This design was run with modified .lib files in place of the original ASAP7 PDK's. Gate delays, capacitances and power were changed (see the excerpt below), so these are not the results of the original ASAP7. The PDK's .lef, .gds and wire RC files are unchanged.

File: src/rtl/pwm_ramp_if.sv
// Command/status bundle between a ramp master and the pwm_ramp_ctrl duty ramp engine.
// The master modport offers ramp commands and an abort, and observes the duty value and status.
interface pwm_ramp_if #(
  parameter int DUTY_W  = 8,
  parameter int PRESC_W = 8
);
  logic               cfg_valid;
  logic               cfg_ready;
  logic [DUTY_W-1:0]  cfg_target;
  logic [3:0]         cfg_step;
  logic [PRESC_W-1:0] cfg_prescale;
  logic               abort;
  logic [DUTY_W-1:0]  duty_out;
  logic               busy;
  logic               done;

  modport master (
    output cfg_valid, cfg_target, cfg_step, cfg_prescale, abort,
    input  cfg_ready, duty_out, busy, done
  );

  modport slave (
    input  cfg_valid, cfg_target, cfg_step, cfg_prescale, abort,
    output cfg_ready, duty_out, busy, done
  );
endinterface

File: src/rtl/pwm_ramp_ctrl.sv
// Ramps a registered PWM duty value toward a commanded target in fixed-size steps,
// one step every (prescale+1) clocks, with abort and a one-cycle completion pulse.
module pwm_ramp_ctrl #(
  parameter int DUTY_W  = 8,
  parameter int PRESC_W = 8
) (
  input  logic     clk,
  input  logic     rst,
  pwm_ramp_if.slave bus
);
  typedef enum logic [1:0] {IDLE, RAMP, DONE} state_t;

  state_t             state_q, state_d;
  logic [DUTY_W-1:0]  duty_q, duty_d;
  logic [PRESC_W-1:0] cnt_q, cnt_d;
  logic [DUTY_W-1:0]  target_q, target_d;
  logic [3:0]         step_q, step_d;
  logic [PRESC_W-1:0] presc_q, presc_d;

  logic [DUTY_W:0]    step_w;
  logic [DUTY_W:0]    up_sum;
  logic [DUTY_W:0]    dn_diff;
  logic [DUTY_W-1:0]  next_duty;

  // Step arithmetic is one bit wider so overshoot and underflow are visible before clamping.
  always_comb begin
    step_w    = {{(DUTY_W-3){1'b0}}, step_q};
    up_sum    = {1'b0, duty_q} + step_w;
    dn_diff   = {1'b0, duty_q} - step_w;
    next_duty = target_q;
    if (step_q != 4'd0) begin
      if (target_q > duty_q) begin
        next_duty = (up_sum >= {1'b0, target_q}) ? target_q : up_sum[DUTY_W-1:0];
      end else begin
        next_duty = (dn_diff[DUTY_W] || dn_diff <= {1'b0, target_q}) ? target_q
                                                                      : dn_diff[DUTY_W-1:0];
      end
    end
  end

  always_comb begin
    state_d  = state_q;
    duty_d   = duty_q;
    cnt_d    = cnt_q;
    target_d = target_q;
    step_d   = step_q;
    presc_d  = presc_q;
    case (state_q)
      IDLE: begin
        if (bus.cfg_valid && !bus.abort) begin
          target_d = bus.cfg_target;
          step_d   = bus.cfg_step;
          presc_d  = bus.cfg_prescale;
          cnt_d    = bus.cfg_prescale;
          state_d  = (bus.cfg_target == duty_q) ? DONE : RAMP;
        end
      end
      RAMP: begin
        if (bus.abort) begin
          state_d = IDLE;
        end else if (cnt_q != '0) begin
          cnt_d = cnt_q - 1'b1;
        end else begin
          duty_d = next_duty;
          cnt_d  = presc_q;
          if (next_duty == target_q) begin
            state_d = DONE;
          end
        end
      end
      DONE: begin
        state_d = IDLE;
      end
      default: begin
        state_d = IDLE;
      end
    endcase
  end

  always_ff @(posedge clk) begin
    if (rst) begin
      state_q  <= IDLE;
      duty_q   <= '0;
      cnt_q    <= '0;
      target_q <= '0;
      step_q   <= '0;
      presc_q  <= '0;
    end else begin
      state_q  <= state_d;
      duty_q   <= duty_d;
      cnt_q    <= cnt_d;
      target_q <= target_d;
      step_q   <= step_d;
      presc_q  <= presc_d;
    end
  end

  // Status outputs decode directly from the state register.
  assign bus.cfg_ready = (state_q == IDLE);
  assign bus.busy      = (state_q != IDLE);
  assign bus.done      = (state_q == DONE);
  assign bus.duty_out  = duty_q;
endmodule

File: src/flat_wrapper.sv
// flat-port wrapper written by rule: the top's interface ports become plain ports
module pwm_ramp_ctrl_flat 
#(
  parameter int DUTY_W  = 8,
  parameter int PRESC_W = 8
)
  (clk, rst, bus_cfg_valid, bus_cfg_target, bus_cfg_step, bus_cfg_prescale, bus_abort, bus_cfg_ready, bus_duty_out, bus_busy, bus_done);
  pwm_ramp_if #(.DUTY_W(DUTY_W), .PRESC_W(PRESC_W)) bus_i ();
  input  logic clk;
  input  logic rst;
  input wire logic [$bits(bus_i.cfg_valid)-1:0] bus_cfg_valid;
  input wire logic [$bits(bus_i.cfg_target)-1:0] bus_cfg_target;
  input wire logic [$bits(bus_i.cfg_step)-1:0] bus_cfg_step;
  input wire logic [$bits(bus_i.cfg_prescale)-1:0] bus_cfg_prescale;
  input wire logic [$bits(bus_i.abort)-1:0] bus_abort;
  output wire logic [$bits(bus_i.cfg_ready)-1:0] bus_cfg_ready;
  output wire logic [$bits(bus_i.duty_out)-1:0] bus_duty_out;
  output wire logic [$bits(bus_i.busy)-1:0] bus_busy;
  output wire logic [$bits(bus_i.done)-1:0] bus_done;
  assign bus_i.cfg_valid = bus_cfg_valid;
  assign bus_i.cfg_target = bus_cfg_target;
  assign bus_i.cfg_step = bus_cfg_step;
  assign bus_i.cfg_prescale = bus_cfg_prescale;
  assign bus_i.abort = bus_abort;
  assign bus_cfg_ready = bus_i.cfg_ready;
  assign bus_duty_out = bus_i.duty_out;
  assign bus_busy = bus_i.busy;
  assign bus_done = bus_i.done;
  pwm_ramp_ctrl #(.DUTY_W(DUTY_W), .PRESC_W(PRESC_W)) u_core (.clk(clk), .rst(rst), .bus(bus_i));
endmodule
File: config.mk
export PLATFORM = asap7
export DESIGN_NAME = pwm_ramp_ctrl_flat
export DESIGN_NICKNAME = d
export VERILOG_FILES = /design/src/rtl/pwm_ramp_if.sv /design/src/rtl/pwm_ramp_ctrl.sv /design/src/flat_wrapper.sv
export SDC_FILE = /design/constraint.sdc
export NUM_CORES = 1
export LEC_CHECK = 0
export BUFFER_PORTS_ARGS = -buffer_cell BUFx4_ASAP7_75t_R
export CAP_MARGIN = 5
export CORE_MARGIN = 3
export CORE_UTILIZATION = 45
export CORNER = WC
export DETAILED_ROUTE_END_ITERATION = 8
export GPL_TIMING_DRIVEN = 0
export PLACE_DENSITY_LB_ADDON = 0.2
export SYNTH_ARGS = -nofsm -noshare
export SYNTH_HDL_FRONTEND = slang
export SYNTH_SLANG_ARGS = --single-unit
export WC_NLDM_LIB_FILES = /design/modified/asap7sc7p5t_AO_RVT_SS_nldm_211120.lib /design/modified/asap7sc7p5t_INVBUF_RVT_SS_nldm_220122.lib /design/modified/asap7sc7p5t_OA_RVT_SS_nldm_211120.lib /design/modified/asap7sc7p5t_SIMPLE_RVT_SS_nldm_211120.lib /design/modified/asap7sc7p5t_SEQ_RVT_SS_nldm_220123.lib
File: constraint.sdc
# times in ps, capacitances in fF
create_clock -name clk -period 782 [get_ports clk]
set_clock_uncertainty 20 [all_clocks]
set_input_delay 195.5 -clock clk [delete_from_list [all_inputs] [get_ports clk]]
set_output_delay 195.5 -clock clk [all_outputs]
set_load 5 [all_outputs]
File: asap7_excerpts/config.mk
# Some lines of asap7/config.mk
# The design's config.mk overrides what is set with ?=.
export DONT_USE_CELLS          = *x1p*_ASAP7* *xp*_ASAP7*
export DONT_USE_CELLS          += SDF* ICG*
export IO_PLACER_H             ?= M4
export IO_PLACER_V             ?= M5
export MIN_ROUTING_LAYER       ?= M2
export MIN_CLK_ROUTING_LAYER   ?= M4
export MAX_ROUTING_LAYER       ?= M7
File: asap7_excerpts/tech.lef
# Some lines of asap7/lef/asap7_tech_1x_201209.lef
LAYER M2
  TYPE ROUTING ;
  DIRECTION HORIZONTAL ;
  WIDTH 0.018 ;
  PITCH 0.045 0.036 ;
END M2
LAYER M3
  TYPE ROUTING ;
  DIRECTION VERTICAL ;
  PITCH 0.036 ;
  WIDTH 0.018 ;
END M3
LAYER M4
  TYPE ROUTING ;
  DIRECTION HORIZONTAL ;
  PITCH 0.048 ;
  WIDTH 0.024 ;
END M4
LAYER M5
  TYPE ROUTING ;
  DIRECTION VERTICAL ;
  PITCH 0.048 ;
  WIDTH 0.024 ;
END M5
LAYER M6
  TYPE ROUTING ;
  DIRECTION HORIZONTAL ;
  PITCH 0.064 ;
  WIDTH 0.032 ;
END M6
LAYER M7
  TYPE ROUTING ;
  DIRECTION VERTICAL ;
  PITCH 0.064 ;
  WIDTH 0.032 ;
  TYPE ROUTING ;
  DIRECTION VERTICAL ;
END M7
# Some lines of asap7/lef/asap7sc7p5t_28_R_1x_220121a.lef
SITE asap7sc7p5t
  CLASS CORE ;
  SIZE 0.054 BY 0.270 ;
END asap7sc7p5t
File: asap7_excerpts/setRC.tcl
# Some lines of asap7/setRC.tcl
# Resistance in kohm and capacitance in fF, per um of wire. Final timing uses extracted values instead.
set_layer_rc -layer M2 -resistance 4.62311E-02 -capacitance 1.84542E-01
set_layer_rc -layer M3 -resistance 3.63251E-02 -capacitance 1.53955E-01
set_layer_rc -layer M4 -resistance 2.03083E-02 -capacitance 1.89434E-01
set_layer_rc -layer M5 -resistance 1.93005E-02 -capacitance 1.71593E-01
set_layer_rc -layer M6 -resistance 1.18619E-02 -capacitance 1.76146E-01
set_layer_rc -layer M7 -resistance 1.25311E-02 -capacitance 1.47030E-01
set_wire_rc -signal -resistance 3.23151E-02 -capacitance 1.73323E-01
set_wire_rc -clock -resistance 5.13971E-02 -capacitance 1.44549E-01
File: asap7_excerpts/modified/cells.lib
/* modified .lib (not the original values) */
/* Excerpt of the modified library that the flow read. Cells: for some kinds of gate, the type with
   the most instances after synthesis. Some cells of the worst setup path after layout are included.
   Delay tables are given for some arcs of that path, cut to the rows and columns near its slews and
   loads. Of an arc's conditions, only those that set its delay on the path are kept. Further tables
   are examples, with their first few index points only. All files have the units and conditions of
   the first. Everything else is left out. */
/* /design/modified/asap7sc7p5t_AO_RVT_SS_nldm_211120.lib (modified) */
library (asap7sc7p5t_AO_RVT_SS_nldm_211120) {
  delay_model : table_lookup;
  capacitive_load_unit (1,ff);
  leakage_power_unit : "1pW";
  time_unit : "1ps";
  voltage_unit : "1V";
  nom_voltage : 0.63;
  lu_table_template (delay_template_7x7_x1) {
    variable_1 : input_net_transition;
    variable_2 : total_output_net_capacitance;
  }
  cell (AO211x2_ASAP7_75t_R) {
    area : 0.23328;
    pin (Y) {
      direction : output;
      function : "(A1 * A2) + (B) + (C)";
      max_capacitance : 92.16;
      timing () {
        related_pin : "C";
        timing_sense : positive_unate;
        timing_type : combinational;
        when : "(A1 * !A2 * !B)";
        cell_rise (delay_template_7x7_x1) {
          index_1 ("5, 10, 20, 40");
          index_2 ("2.88, 5.76");
          values ( \
            "18.3753, 23.4697", \
            "19.1903, 24.2818", \
            "21.0192, 26.16", \
            "24.6847, 29.7703" \
          );
        }
      }
    }
    pin (A1) {
      direction : input;
      capacitance : 0.986946;
      rise_capacitance : 0.976344;
      fall_capacitance : 0.986946;
    }
    pin (A2) {
      direction : input;
      capacitance : 0.928954;
      rise_capacitance : 0.923678;
      fall_capacitance : 0.928954;
    }
    pin (B) {
      direction : input;
      capacitance : 0.898562;
      rise_capacitance : 0.88863;
      fall_capacitance : 0.898562;
    }
    pin (C) {
      direction : input;
      capacitance : 0.945043;
      rise_capacitance : 0.945043;
      fall_capacitance : 0.942625;
    }
  }
  cell (AO21x1_ASAP7_75t_R) {
    area : 0.08748;
    leakage_power () {
      value : 1340.28;
    }
    pin (Y) {
      direction : output;
      function : "(A1 * A2) + (B)";
      max_capacitance : 46.08;
    }
    pin (A1) {
      direction : input;
      capacitance : 0.601972;
      rise_capacitance : 0.601972;
      fall_capacitance : 0.59326;
    }
    pin (A2) {
      direction : input;
      capacitance : 0.618055;
      rise_capacitance : 0.617776;
      fall_capacitance : 0.618055;
    }
    pin (B) {
      direction : input;
      capacitance : 0.619095;
      rise_capacitance : 0.614649;
      fall_capacitance : 0.619095;
    }
  }
}
/* /design/modified/asap7sc7p5t_INVBUF_RVT_SS_nldm_220122.lib (modified) */
library (asap7sc7p5t_INVBUF_RVT_SS_nldm_211120) {
  lu_table_template (delay_template_7x7_x1) {
    variable_1 : input_net_transition;
    variable_2 : total_output_net_capacitance;
  }
  cell (BUFx2_ASAP7_75t_R) {
    area : 0.0729;
    leakage_power () {
      value : 867.514;
    }
    pin (Y) {
      direction : output;
      function : "A";
      max_capacitance : 92.16;
      timing () {
        related_pin : "A";
        timing_sense : positive_unate;
        timing_type : combinational;
        cell_rise (delay_template_7x7_x1) {
          index_1 ("5, 10");
          index_2 ("1.44, 2.88, 5.76");
          values ( \
            "19.0375, 23.1697, 30.705", \
            "20.5173, 24.668, 32.1257" \
          );
        }
      }
    }
    pin (A) {
      direction : input;
      capacitance : 0.592605;
      rise_capacitance : 0.592605;
      fall_capacitance : 0.592459;
    }
  }
  cell (INVx1_ASAP7_75t_R) {
    area : 0.04374;
    leakage_power () {
      value : 431.366;
    }
    pin (Y) {
      direction : output;
      function : "!A";
      max_capacitance : 46.08;
      timing () {
        related_pin : "A";
        timing_sense : negative_unate;
        timing_type : combinational;
        cell_fall (delay_template_7x7_x1) {
          index_1 ("80, 160");
          index_2 ("0.72, 1.44");
          values ( \
            "21.0754, 28.0618", \
            "28.5196, 38.1667" \
          );
        }
      }
    }
    pin (A) {
      direction : input;
      capacitance : 0.538252;
      rise_capacitance : 0.538252;
      fall_capacitance : 0.537644;
    }
  }
}
/* /design/modified/asap7sc7p5t_OA_RVT_SS_nldm_211120.lib (modified) */
library (asap7sc7p5t_OA_RVT_SS_nldm_211120) {
  lu_table_template (delay_template_7x7_x1) {
    variable_1 : input_net_transition;
    variable_2 : total_output_net_capacitance;
  }
  power_lut_template (power_template_7x7_x1) {
    variable_1 : input_transition_time;
    variable_2 : total_output_net_capacitance;
  }
  cell (OA211x2_ASAP7_75t_R) {
    area : 0.11664;
    leakage_power () {
      value : 987.677;
    }
    pin (Y) {
      direction : output;
      function : "(A1 * B * C) + (A2 * B * C)";
      max_capacitance : 92.16;
      internal_power () {
        related_pin : "C";
        when : "(!A1 * A2 * B)";
        rise_power (power_template_7x7_x1) {
          index_1 ("5, 10");
          index_2 ("1.44, 2.88, 5.76");
          values ( \
            "0.135552, 0.139104, 0.144155", \
            "0.134914, 0.138477, 0.143575" \
          );
        }
      }
    }
    pin (A1) {
      direction : input;
      capacitance : 0.570173;
      rise_capacitance : 0.567068;
      fall_capacitance : 0.570173;
    }
    pin (A2) {
      direction : input;
      capacitance : 0.606568;
      rise_capacitance : 0.606568;
      fall_capacitance : 0.606001;
    }
    pin (B) {
      direction : input;
      capacitance : 0.459827;
      rise_capacitance : 0.459827;
      fall_capacitance : 0.453518;
    }
    pin (C) {
      direction : input;
      capacitance : 0.472697;
      rise_capacitance : 0.472697;
      fall_capacitance : 0.464019;
    }
  }
  cell (OA33x2_ASAP7_75t_R) {
    area : 0.1458;
    pin (Y) {
      direction : output;
      function : "(A1 * B1) + (A1 * B2) + (A1 * B3) + (A2 * B1) + (A2 * B2) + (A2 * B3) + (A3 * B1) + (A3 * B2) + (A3 * B3)";
      max_capacitance : 92.16;
      timing () {
        related_pin : "A3";
        timing_sense : positive_unate;
        timing_type : combinational;
        when : "(!A1 * !A2 * B1 * !B2 * !B3)";
        cell_rise (delay_template_7x7_x1) {
          index_1 ("20, 40");
          index_2 ("1.44, 2.88");
          values ( \
            "20.6698, 23.8109", \
            "23.3325, 26.4526" \
          );
        }
      }
    }
    pin (A1) {
      direction : input;
      capacitance : 0.599092;
      rise_capacitance : 0.599091;
      fall_capacitance : 0.599092;
    }
    pin (A2) {
      direction : input;
      capacitance : 0.563577;
      rise_capacitance : 0.563577;
      fall_capacitance : 0.561881;
    }
    pin (A3) {
      direction : input;
      capacitance : 0.64134;
      rise_capacitance : 0.64134;
      fall_capacitance : 0.632349;
    }
    pin (B1) {
      direction : input;
      capacitance : 0.639241;
      rise_capacitance : 0.633735;
      fall_capacitance : 0.639241;
    }
    pin (B2) {
      direction : input;
      capacitance : 0.614385;
      rise_capacitance : 0.609936;
      fall_capacitance : 0.614385;
    }
    pin (B3) {
      direction : input;
      capacitance : 0.684532;
      rise_capacitance : 0.684532;
      fall_capacitance : 0.684108;
    }
  }
}
/* /design/modified/asap7sc7p5t_SIMPLE_RVT_SS_nldm_211120.lib (modified) */
library (asap7sc7p5t_SIMPLE_RVT_SS_nldm_211120) {
  lu_table_template (delay_template_7x7_x1) {
    variable_1 : input_net_transition;
    variable_2 : total_output_net_capacitance;
  }
  power_lut_template (power_template_7x7_x1) {
    variable_1 : input_transition_time;
    variable_2 : total_output_net_capacitance;
  }
  cell (AND2x2_ASAP7_75t_R) {
    area : 0.08748;
    leakage_power () {
      value : 1309.91;
    }
    pin (Y) {
      direction : output;
      function : "(A * B)";
      max_capacitance : 92.16;
    }
    pin (A) {
      direction : input;
      capacitance : 0.411696;
      rise_capacitance : 0.411696;
      fall_capacitance : 0.402182;
    }
    pin (B) {
      direction : input;
      capacitance : 0.451157;
      rise_capacitance : 0.450697;
      fall_capacitance : 0.451157;
    }
  }
  cell (AND5x1_ASAP7_75t_R) {
    area : 0.11664;
    pin (Y) {
      direction : output;
      function : "(A * B * C * D * E)";
      max_capacitance : 368.64;
      timing () {
        related_pin : "B";
        timing_sense : positive_unate;
        timing_type : combinational;
        cell_rise (delay_template_7x7_x1) {
          index_1 ("5, 10, 20");
          index_2 ("5.76, 11.52");
          values ( \
            "55.6548, 79.8246", \
            "56.4479, 80.6176", \
            "57.8658, 82.064" \
          );
        }
      }
    }
    pin (A) {
      direction : input;
      capacitance : 0.442542;
      rise_capacitance : 0.440935;
      fall_capacitance : 0.442542;
    }
    pin (B) {
      direction : input;
      capacitance : 0.398439;
      rise_capacitance : 0.398439;
      fall_capacitance : 0.389737;
    }
    pin (C) {
      direction : input;
      capacitance : 0.397221;
      rise_capacitance : 0.397221;
      fall_capacitance : 0.386966;
    }
    pin (D) {
      direction : input;
      capacitance : 0.396956;
      rise_capacitance : 0.396956;
      fall_capacitance : 0.387271;
    }
    pin (E) {
      direction : input;
      capacitance : 0.431934;
      rise_capacitance : 0.431934;
      fall_capacitance : 0.420139;
    }
  }
  cell (FAx1_ASAP7_75t_R) {
    area : 0.20412;
    leakage_power () {
      value : 1408.29;
    }
    pin (CON) {
      direction : output;
      function : "(!A * !B) + (!A * !CI) + (!B * !CI)";
      max_capacitance : 46.08;
      timing () {
        related_pin : "CI";
        timing_sense : negative_unate;
        timing_type : combinational;
        when : "(!A * B)";
        cell_rise (delay_template_7x7_x1) {
          index_1 ("10, 20");
          index_2 ("2.88, 5.76, 11.52");
          values ( \
            "39.5989, 65.0918, 115.767", \
            "41.533, 66.9969, 117.679" \
          );
        }
      }
    }
    pin (SN) {
      direction : output;
      function : "(A * B * !CI) + (A * !B * CI) + (!A * B * CI) + (!A * !B * !CI)";
      max_capacitance : 46.08;
    }
    pin (A) {
      direction : input;
      capacitance : 1.47965;
      rise_capacitance : 1.47965;
      fall_capacitance : 1.47675;
    }
    pin (B) {
      direction : input;
      capacitance : 1.619;
      rise_capacitance : 1.6181;
      fall_capacitance : 1.619;
    }
    pin (CI) {
      direction : input;
      capacitance : 1.22857;
      rise_capacitance : 1.22452;
      fall_capacitance : 1.22857;
    }
  }
  cell (NAND2x1_ASAP7_75t_R) {
    area : 0.08748;
    leakage_power () {
      value : 581.343;
    }
    pin (Y) {
      direction : output;
      function : "(!A) + (!B)";
      max_capacitance : 46.08;
      timing () {
        related_pin : "A";
        timing_sense : negative_unate;
        timing_type : combinational;
        cell_rise (delay_template_7x7_x1) {
          index_1 ("5, 10");
          index_2 ("0.72, 1.44, 2.88");
          values ( \
            "7.24618, 9.54384, 14.0424", \
            "8.04211, 10.3595, 14.8767" \
          );
        }
      }
      internal_power () {
        related_pin : "B";
        rise_power (power_template_7x7_x1) {
          index_1 ("5, 10, 20");
          index_2 ("0.72, 1.44");
          values ( \
            "0.182704, 0.188419", \
            "0.1752, 0.182356", \
            "0.169374, 0.173233" \
          );
        }
      }
    }
    pin (A) {
      direction : input;
      capacitance : 1.13763;
      rise_capacitance : 1.13763;
      fall_capacitance : 1.09768;
    }
    pin (B) {
      direction : input;
      capacitance : 1.13707;
      rise_capacitance : 1.13695;
      fall_capacitance : 1.13707;
    }
  }
  cell (NOR2x1_ASAP7_75t_R) {
    area : 0.08748;
    leakage_power () {
      value : 1203.75;
    }
    pin (Y) {
      direction : output;
      function : "(!A * !B)";
      max_capacitance : 46.08;
      timing () {
        related_pin : "A";
        timing_sense : negative_unate;
        timing_type : combinational;
        cell_rise (delay_template_7x7_x1) {
          index_1 ("5, 10");
          index_2 ("0.72, 1.44, 2.88");
          values ( \
            "6.97235, 9.2974, 13.8968", \
            "7.7884, 10.1307, 14.749" \
          );
        }
      }
    }
    pin (A) {
      direction : input;
      capacitance : 0.959009;
      rise_capacitance : 0.931354;
      fall_capacitance : 0.959009;
    }
    pin (B) {
      direction : input;
      capacitance : 0.974767;
      rise_capacitance : 0.974767;
      fall_capacitance : 0.97301;
    }
  }
  cell (OR2x2_ASAP7_75t_R) {
    area : 0.08748;
    pin (Y) {
      direction : output;
      function : "(A) + (B)";
      max_capacitance : 92.16;
      timing () {
        related_pin : "B";
        timing_sense : positive_unate;
        timing_type : combinational;
        cell_fall (delay_template_7x7_x1) {
          index_1 ("40, 80");
          index_2 ("1.44, 2.88, 5.76");
          values ( \
            "34.2275, 38.1741, 44.6841", \
            "41.7479, 45.8711, 52.5946" \
          );
        }
      }
    }
    pin (A) {
      direction : input;
      capacitance : 0.55818;
      rise_capacitance : 0.548279;
      fall_capacitance : 0.55818;
    }
    pin (B) {
      direction : input;
      capacitance : 0.574449;
      rise_capacitance : 0.574449;
      fall_capacitance : 0.573262;
    }
  }
  cell (OR3x1_ASAP7_75t_R) {
    area : 0.08748;
    leakage_power () {
      value : 901.305;
    }
    pin (Y) {
      direction : output;
      function : "(A) + (B) + (C)";
      max_capacitance : 46.08;
    }
    pin (A) {
      direction : input;
      capacitance : 0.648031;
      rise_capacitance : 0.648031;
      fall_capacitance : 0.647158;
    }
    pin (B) {
      direction : input;
      capacitance : 0.602866;
      rise_capacitance : 0.595085;
      fall_capacitance : 0.602866;
    }
    pin (C) {
      direction : input;
      capacitance : 0.60348;
      rise_capacitance : 0.592938;
      fall_capacitance : 0.60348;
    }
  }
  cell (XOR2x2_ASAP7_75t_R) {
    area : 0.16038;
    leakage_power () {
      value : 1678.68;
    }
    pin (Y) {
      direction : output;
      function : "(A * !B) + (!A * B)";
      max_capacitance : 92.16;
      timing () {
        related_pin : "A";
        timing_sense : positive_unate;
        timing_type : combinational;
        when : "!B";
        cell_rise (delay_template_7x7_x1) {
          index_1 ("5, 10, 20");
          index_2 ("1.44, 2.88, 5.76");
          values ( \
            "29.8049, 35.3138, 44.8057", \
            "31.1191, 36.6163, 46.1015", \
            "33.383, 38.88, 48.35" \
          );
        }
      }
    }
    pin (A) {
      direction : input;
      capacitance : 0.771002;
      rise_capacitance : 0.712991;
      fall_capacitance : 0.771002;
    }
    pin (B) {
      direction : input;
      capacitance : 0.820052;
      rise_capacitance : 0.820052;
      fall_capacitance : 0.812768;
    }
  }
}
/* /design/modified/asap7sc7p5t_SEQ_RVT_SS_nldm_220123.lib (modified) */
library (asap7sc7p5t_SEQ_RVT_SS_nldm_220123) {
  lu_table_template (delay_template_7x7) {
    variable_1 : input_net_transition;
    variable_2 : total_output_net_capacitance;
  }
  power_lut_template (passive_power_template_7x1) {
    variable_1 : input_transition_time;
  }
  cell (DFFHQNx1_ASAP7_75t_R) {
    area : 0.2916;
    leakage_power () {
      value : 2738.97;
    }
    pin (QN) {
      direction : output;
      function : "IQN";
      max_capacitance : 46.08;
      timing () {
        related_pin : "CLK";
        timing_sense : non_unate;
        timing_type : rising_edge;
        cell_fall (delay_template_7x7) {
          index_1 ("20, 40");
          index_2 ("2.88, 5.76");
          values ( \
            "62.2443, 74.6285", \
            "66.6842, 79.0706" \
          );
        }
      }
    }
    pin (CLK) {
      direction : input;
      capacitance : 0.455571;
      rise_capacitance : 0.455498;
      fall_capacitance : 0.455571;
      internal_power () {
        when : "(!D * !QN)";
        fall_power (passive_power_template_7x1) {
          index_1 ("5, 10");
          values ( \
            "0.518997, 0.516579" \
          );
        }
      }
    }
    pin (D) {
      direction : input;
      capacitance : 0.535221;
      rise_capacitance : 0.535221;
      fall_capacitance : 0.52903;
    }
    ff (IQN,IQNN) {
      clocked_on : "CLK";
      next_state : "!D";
    }
  }
}
The following results are with the modified .lib, not the original.
Yosys cells after proc, flatten, opt, wreduce, memory -nomap -nowiden
Index checks and enable logic that the tools add are counted.
{"block": "classes", "add_sub_neg": 3, "n_lt_le_gt_ge": 3, "eq_ne": 8, "muxes": 14, "n_bitwise": 2, "reduce_logical": 12}
{"op": "$mux 8", "n": 7}
{"op": "$eq 8x8->1", "n": 2}
{"op": "$pmux 8 s2", "n": 1}
{"op": "$mux 2", "n": 5}
{"op": "$add 8x4->9", "n": 1}
{"op": "$ge 9x8->1", "n": 1}
{"op": "$le 9x8->1", "n": 1}
{"op": "$reduce_and 3->1", "n": 3}
{"op": "$sub 8x4->9", "n": 1}
{"op": "$gt 8x8->1", "n": 1}
{"op": "$reduce_bool 8->1", "n": 1}
{"op": "$sub 8x1->8 const B", "n": 1}
{"op": "$pmux 2 s2", "n": 1}
{"op": "$reduce_bool 2->1", "n": 2}
{"op": "$reduce_bool 4->1", "n": 1}
{"op": "$ne 3x2->1 const B", "n": 1}
{"op": "$ne 3x3->1 const B", "n": 1}
{"op": "$eq 2x1->1 const B", "n": 1}
{"op": "$eq 2x2->1 const B", "n": 1}
{"op": "$logic_not 2->1", "n": 1}
{"op": "$ne 2x1->1 const B", "n": 1}
{"op": "$ne 2x2->1 const B", "n": 1}
{"op": "$not 1->1", "n": 2}
{"op": "$reduce_and 2->1", "n": 1}
{"op": "3 further kinds", "n": 3}
{"block": "word_totals", "regBits": 38, "input_bits": 24, "output_inout_bits": 11, "wordCells": 48}

Logic depth before layout (Yosys ltp)
{"block": "depth", "ltp_word": 11, "depth_mapped": 16, "mapped_depth_nobuf": 15}

Least setup slack after synthesis
No wires, ideal clock.
{"block": "synth_path", "path_type": "register to register", "startpoint": "reg u_core.duty_q[0], in the netlist u_core.bus.duty_out[0]", "endpoint": "reg u_core.state_q[1]", "setup_time_ps": 17.2, "arrival_time_ps": 532.6, "t_required_ps": 744.8, "slack_ps": 212.2, "path_stages_with_launch": 16, "n_path_buf": 0, "synth_period_minus_slack_ps": 569.8, "path_cell_list": "DFFHQNx1 OR2x2 FAx1 INVx1 FAx1 OA211x2 AO21x1 AO211x2 AO21x1 AND4x1 AO211x2 AND3x1 OA33x2 AND5x2 AND4x1 AO21x2"}
{"block": "synth_between", "elab_chain_len": 9, "elab_cells_between_ends": 17, "cone_classes": "add/sub (2); order compare (3); eq/ne (3); mux (7); reduce/logical (2)"}
{"item": "from (decl)", "line": "pwm_ramp_ctrl.sv:14", "rtl": "logic [DUTY_W-1:0] duty_q, duty_d;"}
{"item": "from (signal assigned)", "line": "pwm_ramp_ctrl.sv:90", "rtl": "duty_q <= duty_d;"}
{"item": "$sub 8x4->9", "line": "pwm_ramp_ctrl.sv:29", "rtl": "dn_diff = {1'b0, duty_q} - step_w;"}
{"item": "$le 9x8->1", "line": "pwm_ramp_ctrl.sv:35", "rtl": "next_duty = (dn_diff[DUTY_W] || dn_diff <= {1'b0, target_q}) ? target_q"}
{"item": "$logic_or 1x1->1", "line": "pwm_ramp_ctrl.sv:35"}
{"item": "$mux 8", "line": "pwm_ramp_ctrl.sv:35"}
{"item": "$mux 8", "line": "pwm_ramp_ctrl.sv:32", "rtl": "if (target_q > duty_q) begin"}
{"item": "$mux 8", "line": "pwm_ramp_ctrl.sv:31", "rtl": "if (step_q != 4'd0) begin"}
{"item": "$eq 8x8->1", "line": "pwm_ramp_ctrl.sv:66", "rtl": "if (next_duty == target_q) begin"}
{"item": "$ne 3x2->1 (no source line)"}
{"item": "$reduce_and 3->1 (no source line)"}
{"item": "to (signal assigned)", "line": "pwm_ramp_ctrl.sv:89", "rtl": "state_q <= state_d;"}
{"item": "to (decl)", "line": "pwm_ramp_ctrl.sv:13", "rtl": "state_t state_q, state_d;"}
Parallel ways exist; a longest one is shown, timed or not. The select of a mux whose other input is x is not followed.
A chain may end at the register's enable or synchronous reset.

Worst setup path in the final report
Ends and elaborated chain as after synthesis.

Cells and area after synthesis, for the excerpt's cell types
{"lib_cell": "OA211x2", "n": 51, "area_um2": 5.949}
{"lib_cell": "NAND2x1", "n": 45, "area_um2": 3.937}
{"lib_cell": "DFFHQNx1", "n": 38, "area_um2": 11.081}
{"lib_cell": "INVx1", "n": 32, "area_um2": 1.400}
{"lib_cell": "AO21x1", "n": 29, "area_um2": 2.537}
{"lib_cell": "BUFx2", "n": 27, "area_um2": 1.968}
{"lib_cell": "AND2x2", "n": 23, "area_um2": 2.012}
{"lib_cell": "OR3x1", "n": 22, "area_um2": 1.925}
{"lib_cell": "NOR2x1", "n": 18, "area_um2": 1.575}
{"lib_cell": "XOR2x2", "n": 11, "area_um2": 1.764}
{"lib_cell": "OR2x2", "n": 10, "area_um2": 0.875}
{"lib_cell": "AO211x2", "n": 5, "area_um2": 1.166}
{"lib_cell": "FAx1", "n": 4, "area_um2": 0.816}
{"lib_cell": "OA33x2", "n": 4, "area_um2": 0.583}
{"lib_cell": "AND5x1", "n": 2, "area_um2": 0.233}
{"lib_cell": "types not in the excerpt (33)", "n": 158, "area_um2": 19.931}
{"lib_cell": "all cells", "n": 479, "area_um2": 57.751}

Cell delays on the worst setup path of the routed design
Loads are pin plus wire capacitance. Wire resistance can move a delay away from a plain table lookup.
{"block": "layout_launch", "path_type": "register to register", "launch_clk_at_ps": 62.0}
{"lib_cell": "DFFHQNx1", "arc": "CLK -> QN", "edge_in_out": "rise -> fall", "wire_delay_in_ps": 0.0, "input_transition_ps": 26.0, "load_cap_fF": 5.74, "cell_delay_ps": 75.4, "out_arrival_ps": 137.4}
{"lib_cell": "OR2x2", "arc": "B -> Y", "edge_in_out": "fall -> fall", "wire_delay_in_ps": 1.2, "input_transition_ps": 54.5, "load_cap_fF": 1.27, "cell_delay_ps": 36.5, "out_arrival_ps": 175.1}
{"lib_cell": "FAx1", "arc": "CI -> CON", "edge_in_out": "fall -> rise", "wire_delay_in_ps": 0.1, "input_transition_ps": 13.2, "load_cap_fF": 3.28, "cell_delay_ps": 43.6, "out_arrival_ps": 218.7}
{"lib_cell": "INVx1", "arc": "A -> Y", "edge_in_out": "rise -> fall", "wire_delay_in_ps": 0.1, "input_transition_ps": 86.0, "load_cap_fF": 1.36, "cell_delay_ps": 28.0, "out_arrival_ps": 246.8}
{"lib_cell": "FAx1", "arc": "CI -> SN", "edge_in_out": "fall -> rise", "wire_delay_in_ps": 0.1, "input_transition_ps": 29.7, "load_cap_fF": 5.19, "cell_delay_ps": 124.1, "out_arrival_ps": 371.0}
{"lib_cell": "OA211x2", "arc": "A2 -> Y", "edge_in_out": "rise -> rise", "wire_delay_in_ps": 0.7, "input_transition_ps": 172.5, "load_cap_fF": 0.72, "cell_delay_ps": 36.6, "out_arrival_ps": 408.3}
{"lib_cell": "AO21x1", "arc": "B -> Y", "edge_in_out": "rise -> rise", "wire_delay_in_ps": 0.1, "input_transition_ps": 11.7, "load_cap_fF": 1.10, "cell_delay_ps": 12.6, "out_arrival_ps": 420.9}
{"lib_cell": "AO211x2", "arc": "C -> Y", "edge_in_out": "rise -> rise", "wire_delay_in_ps": 0.1, "input_transition_ps": 13.4, "load_cap_fF": 3.77, "cell_delay_ps": 20.8, "out_arrival_ps": 441.9}
{"lib_cell": "AO21x1", "arc": "A1 -> Y", "edge_in_out": "rise -> rise", "wire_delay_in_ps": 1.3, "input_transition_ps": 20.3, "load_cap_fF": 0.83, "cell_delay_ps": 14.8, "out_arrival_ps": 458.0}
{"lib_cell": "AND4x1", "arc": "D -> Y", "edge_in_out": "rise -> rise", "wire_delay_in_ps": 0.1, "input_transition_ps": 9.6, "load_cap_fF": 4.04, "cell_delay_ps": 44.3, "out_arrival_ps": 502.4}
{"lib_cell": "AO211x2", "arc": "A2 -> Y", "edge_in_out": "rise -> rise", "wire_delay_in_ps": 0.8, "input_transition_ps": 45.1, "load_cap_fF": 0.56, "cell_delay_ps": 22.7, "out_arrival_ps": 525.9}
{"lib_cell": "AND5x1", "arc": "B -> Y", "edge_in_out": "rise -> rise", "wire_delay_in_ps": 0.0, "input_transition_ps": 7.7, "load_cap_fF": 1.63, "cell_delay_ps": 38.7, "out_arrival_ps": 564.6}
{"lib_cell": "OA33x2", "arc": "A3 -> Y", "edge_in_out": "rise -> rise", "wire_delay_in_ps": 0.1, "input_transition_ps": 23.8, "load_cap_fF": 0.84, "cell_delay_ps": 19.8, "out_arrival_ps": 584.6}
{"lib_cell": "AND5x1", "arc": "E -> Y", "edge_in_out": "rise -> rise", "wire_delay_in_ps": 0.1, "input_transition_ps": 9.1, "load_cap_fF": 2.66, "cell_delay_ps": 46.1, "out_arrival_ps": 630.8}
{"lib_cell": "AND4x1", "arc": "D -> Y", "edge_in_out": "rise -> rise", "wire_delay_in_ps": 0.7, "input_transition_ps": 33.5, "load_cap_fF": 0.99, "cell_delay_ps": 32.7, "out_arrival_ps": 664.1}
{"lib_cell": "AO21x2", "arc": "A1 -> Y", "edge_in_out": "rise -> rise", "wire_delay_in_ps": 0.1, "input_transition_ps": 17.0, "load_cap_fF": 0.58, "cell_delay_ps": 14.8, "out_arrival_ps": 679.0}
{"block": "layout_capture", "arrival_time_ps": 679.1, "t_required_ps": 816.0, "slack_ps": 136.9}

The following results are with the modified .lib, not the original.
==> results.toml <==
[final_layout]
stdcell_area_sq_um = 64.4
syn2layout_area_growth_pct = 11.6
drive_above_1_share_pct = 44.3
nets = 547
num_antenna_cells = 0

[detailed_routing]
vias = 5010
wl_um = 1550
drc = 0
vias_per_cell = 8.34
drt_iter0_drc = 172
drt_pass1_iterations = 4
ant_nets = 0
wire_per_inst_um = 2.58

[place]
place.gp.congestion = 0.591
dpl_cell_area_sq_um = 63.5
io_buffers = 33
dp_hpwl_um = 1220

[floorplan]
core_sq_um = 125
fp.dieW_um = 17.3
dieArea_sq_um = 300
die_y_um = 17.3
io_pins = 35
initial_utilization_pct = 46.2
rows = 41

[sta]
clock.fmax_mhz = 1550
setup_tns_ps = 0
maxSlewHeadroom_pct = 46.1
min_period_ps = 645
hold_violations = 0
slew_viol_final = 0
setup_viol = 0
worst_pin_slew_ps = 173
min_period_over_period_pct = 82.5
rsz0062_at_grt = "false"

[worst_setup_path]
endpoint_kind = "flip-flop"
path_cells = "OR2x2, FAx1, INVx1, FAx1, OA211x2, AO21x1, AO211x2, AO21x1, AND4x1, AO211x2, AND5x1, OA33x2, AND5x1, AND4x1, AO21x2"
cp.required_ps = 816
critPathSlowestCell = "FAx1"
critPathKind = "reg -> reg"
cp_max_fo = 6
cp_num_buf_inv = 1
start_kind = "flip-flop"
cp.arrival_ps = 679
slowest_delay_ps = 124
crit_family = "simple AND/OR/NAND/NOR gates"

[logic_synthesis]
postSynthCellCount = 479
ys_ff_latch = 38
syn-num-nets = 507
synth_area_leaders = "DFFHQNx1 19%, OA211x2 10%, NAND2x1 6.8%"
synth_largest_area_cell = "DFFHQNx1"
syn_avg_cell_area_sq_um = 0.121
yosys_warnings = 1
synth_top_area_share_pct = 19.2
netlist_area_sq_um = 57.8
synth_most_common_cell = "OA211x2"
synth_common_cells = "51 x OA211x2, 45 x NAND2x1, 38 x DFFHQNx1"
ys_async_sr_fraction_pct = 0
ys.flop_type = "DFFHQNx1"
synth.distinct_cells = 48
ys_seq_area_share_pct = 19.2

[global_route]
grt_max_degree = 12
grt.overflow.total = 0
groute.usage.overall_pct = 5.96
grt_pass1_vias = 4247
grt_first_pass_wirelength_um = 2320

[clock_network]
h-tree-depth = 2
hold_buffers = 0
path_clk_slew_ps = 28
clock-sinks = 38
cts-root-buf = "BUFx4"
cts_tree = "done"
ctsResizeCount = 0
post-cts-setup-buffer-count = 0
numCtsBuffers = 5
clk_path_buf_depth = 2
insertion_delay_ps = 64

[power]
leakage_nw = 496
peakVddDrop_mv = 2.98
power_density_nw_per_um2 = 3640

[outcome]
status = "finished clean"

[min_path]
hold_path_class = "reg -> reg"

[run]
maxCapViolations = 0
worst paths after layout:
| path | cells past startpoint | from | slack [ps] | end |
|---|---|---|---|---|
| setup / recovery | 15 | u_core.bus.duty_out[0] | 137 | u_core.state_q[1] |
| hold / removal | 1 | u_core.cnt_q[5] | 34 | u_core.cnt_q[5] |
| setup reg to reg | 15 | u_core.bus.duty_out[0] | 137 | u_core.state_q[1] |
| hold reg to reg | 1 | u_core.cnt_q[5] | 34 | u_core.cnt_q[5] |
where the power goes:
part | internal [mW] | leakage (nW) | switching, mW
sequential | 0.0584 | 88.7 | 0.00435
clock | 0.0225 | 7.70 | 0.0154
combinational | 0.0603 | 400 | 0.0728
total | 0.141 | 496 | 0.0925
layout by cell type (no fill, tap or decap), types with 4 or more instances in the layout:
| master | synthesis | final |
|---|---|---|
| AO22x1 | 5 | 5 |
| AO32x1 | 6 | 6 |
| BUFx4 | 0 | 38 |
| XOR2x2 | 11 | 11 |
| XNOR2x2 | 8 | 8 |
| OR4x1 | 8 | 8 |
| NOR2x1 | 18 | 18 |
| XNOR2x1 | 6 | 6 |
| AOI21x1 | 10 | 10 |
| AO221x1 | 9 | 9 |
| BUFx2 | 27 | 27 |
| DFFHQNx1 | 38 | 38 |
| AOI211x1 | 4 | 4 |
| OA33x2 | 4 | 4 |
| AND4x1 | 10 | 10 |
| OA211x2 | 51 | 51 |
| OR2x2 | 10 | 10 |
| OAI21x1 | 7 | 7 |
| FAx1 | 4 | 4 |
| OR3x1 | 22 | 22 |
| AO21x1 | 29 | 29 |
| NAND3x1 | 5 | 5 |
| BUFx3 | 5 | 5 |
| AND2x2 | 23 | 23 |
| AO211x2 | 5 | 5 |
| AND3x1 | 17 | 17 |
| OA21x2 | 21 | 21 |
| INVx1 | 32 | 32 |
| NAND2x1 | 45 | 45 |
flip-flops by register name, indices dropped and copies added, names as in the netlist:
name                 flops
u_core.presc_q           8
u_core.state_q           2
u_core.step_q            4
u_core.cnt_q             8
u_core.bus.duty_out      8
u_core.target_q          8
final cells by class:
cell class | instances | area (sq um)
inverter | 37 | 1.78
multi-input combinational | 369 | 42.1
timing repair buffer | 33 | 3.37
sequential | 38 | 11.1
fill | 669 | 60.5
tap | 82 | 2.39
buffer | 35 | 2.81
clock buffer | 7 | 0.919
through the flow:
stage	util (%)	hold WS, ps	power [mW]	setup slack, ps	instances
detailed placement	50.8	33.1	0.196	146	594
finish	51.6	33.6	0.234	137	601
global placement	50.8	33.6	0.196	155	594
global route	51.6	37.1	0.241	128	601
floorplan	-	31.7	0.177	212	479
CTS	51.6	34.4	0.233	149	601
layer usage:
metal | wire [um] | track usage, %
M7 | 0 | 0
M4 | 198 | 1.98
M3 | 718 | 11.3
M2 | 604 | 14.5
M6 | 0 | 0
M5 | 33 | 0.988
logic make-up (layout without fill, tap and decap cells):
logic type / Yosys count / count (layout) / share of synthesized area [%]
AOI/OAI and AO/OA: 171 / 171 / 36.6
and+or+nand+nor: 166 / 166 / 27.1
buffers and inverters: 72 / 112 / 7.95
DFF: 38 / 38 / 19.2
xor gates and xnor gates: 25 / 25 / 7.09
adders and majority gates: 7 / 7 / 2.10
No activity file was read; power rests on OpenSTA's default activity.
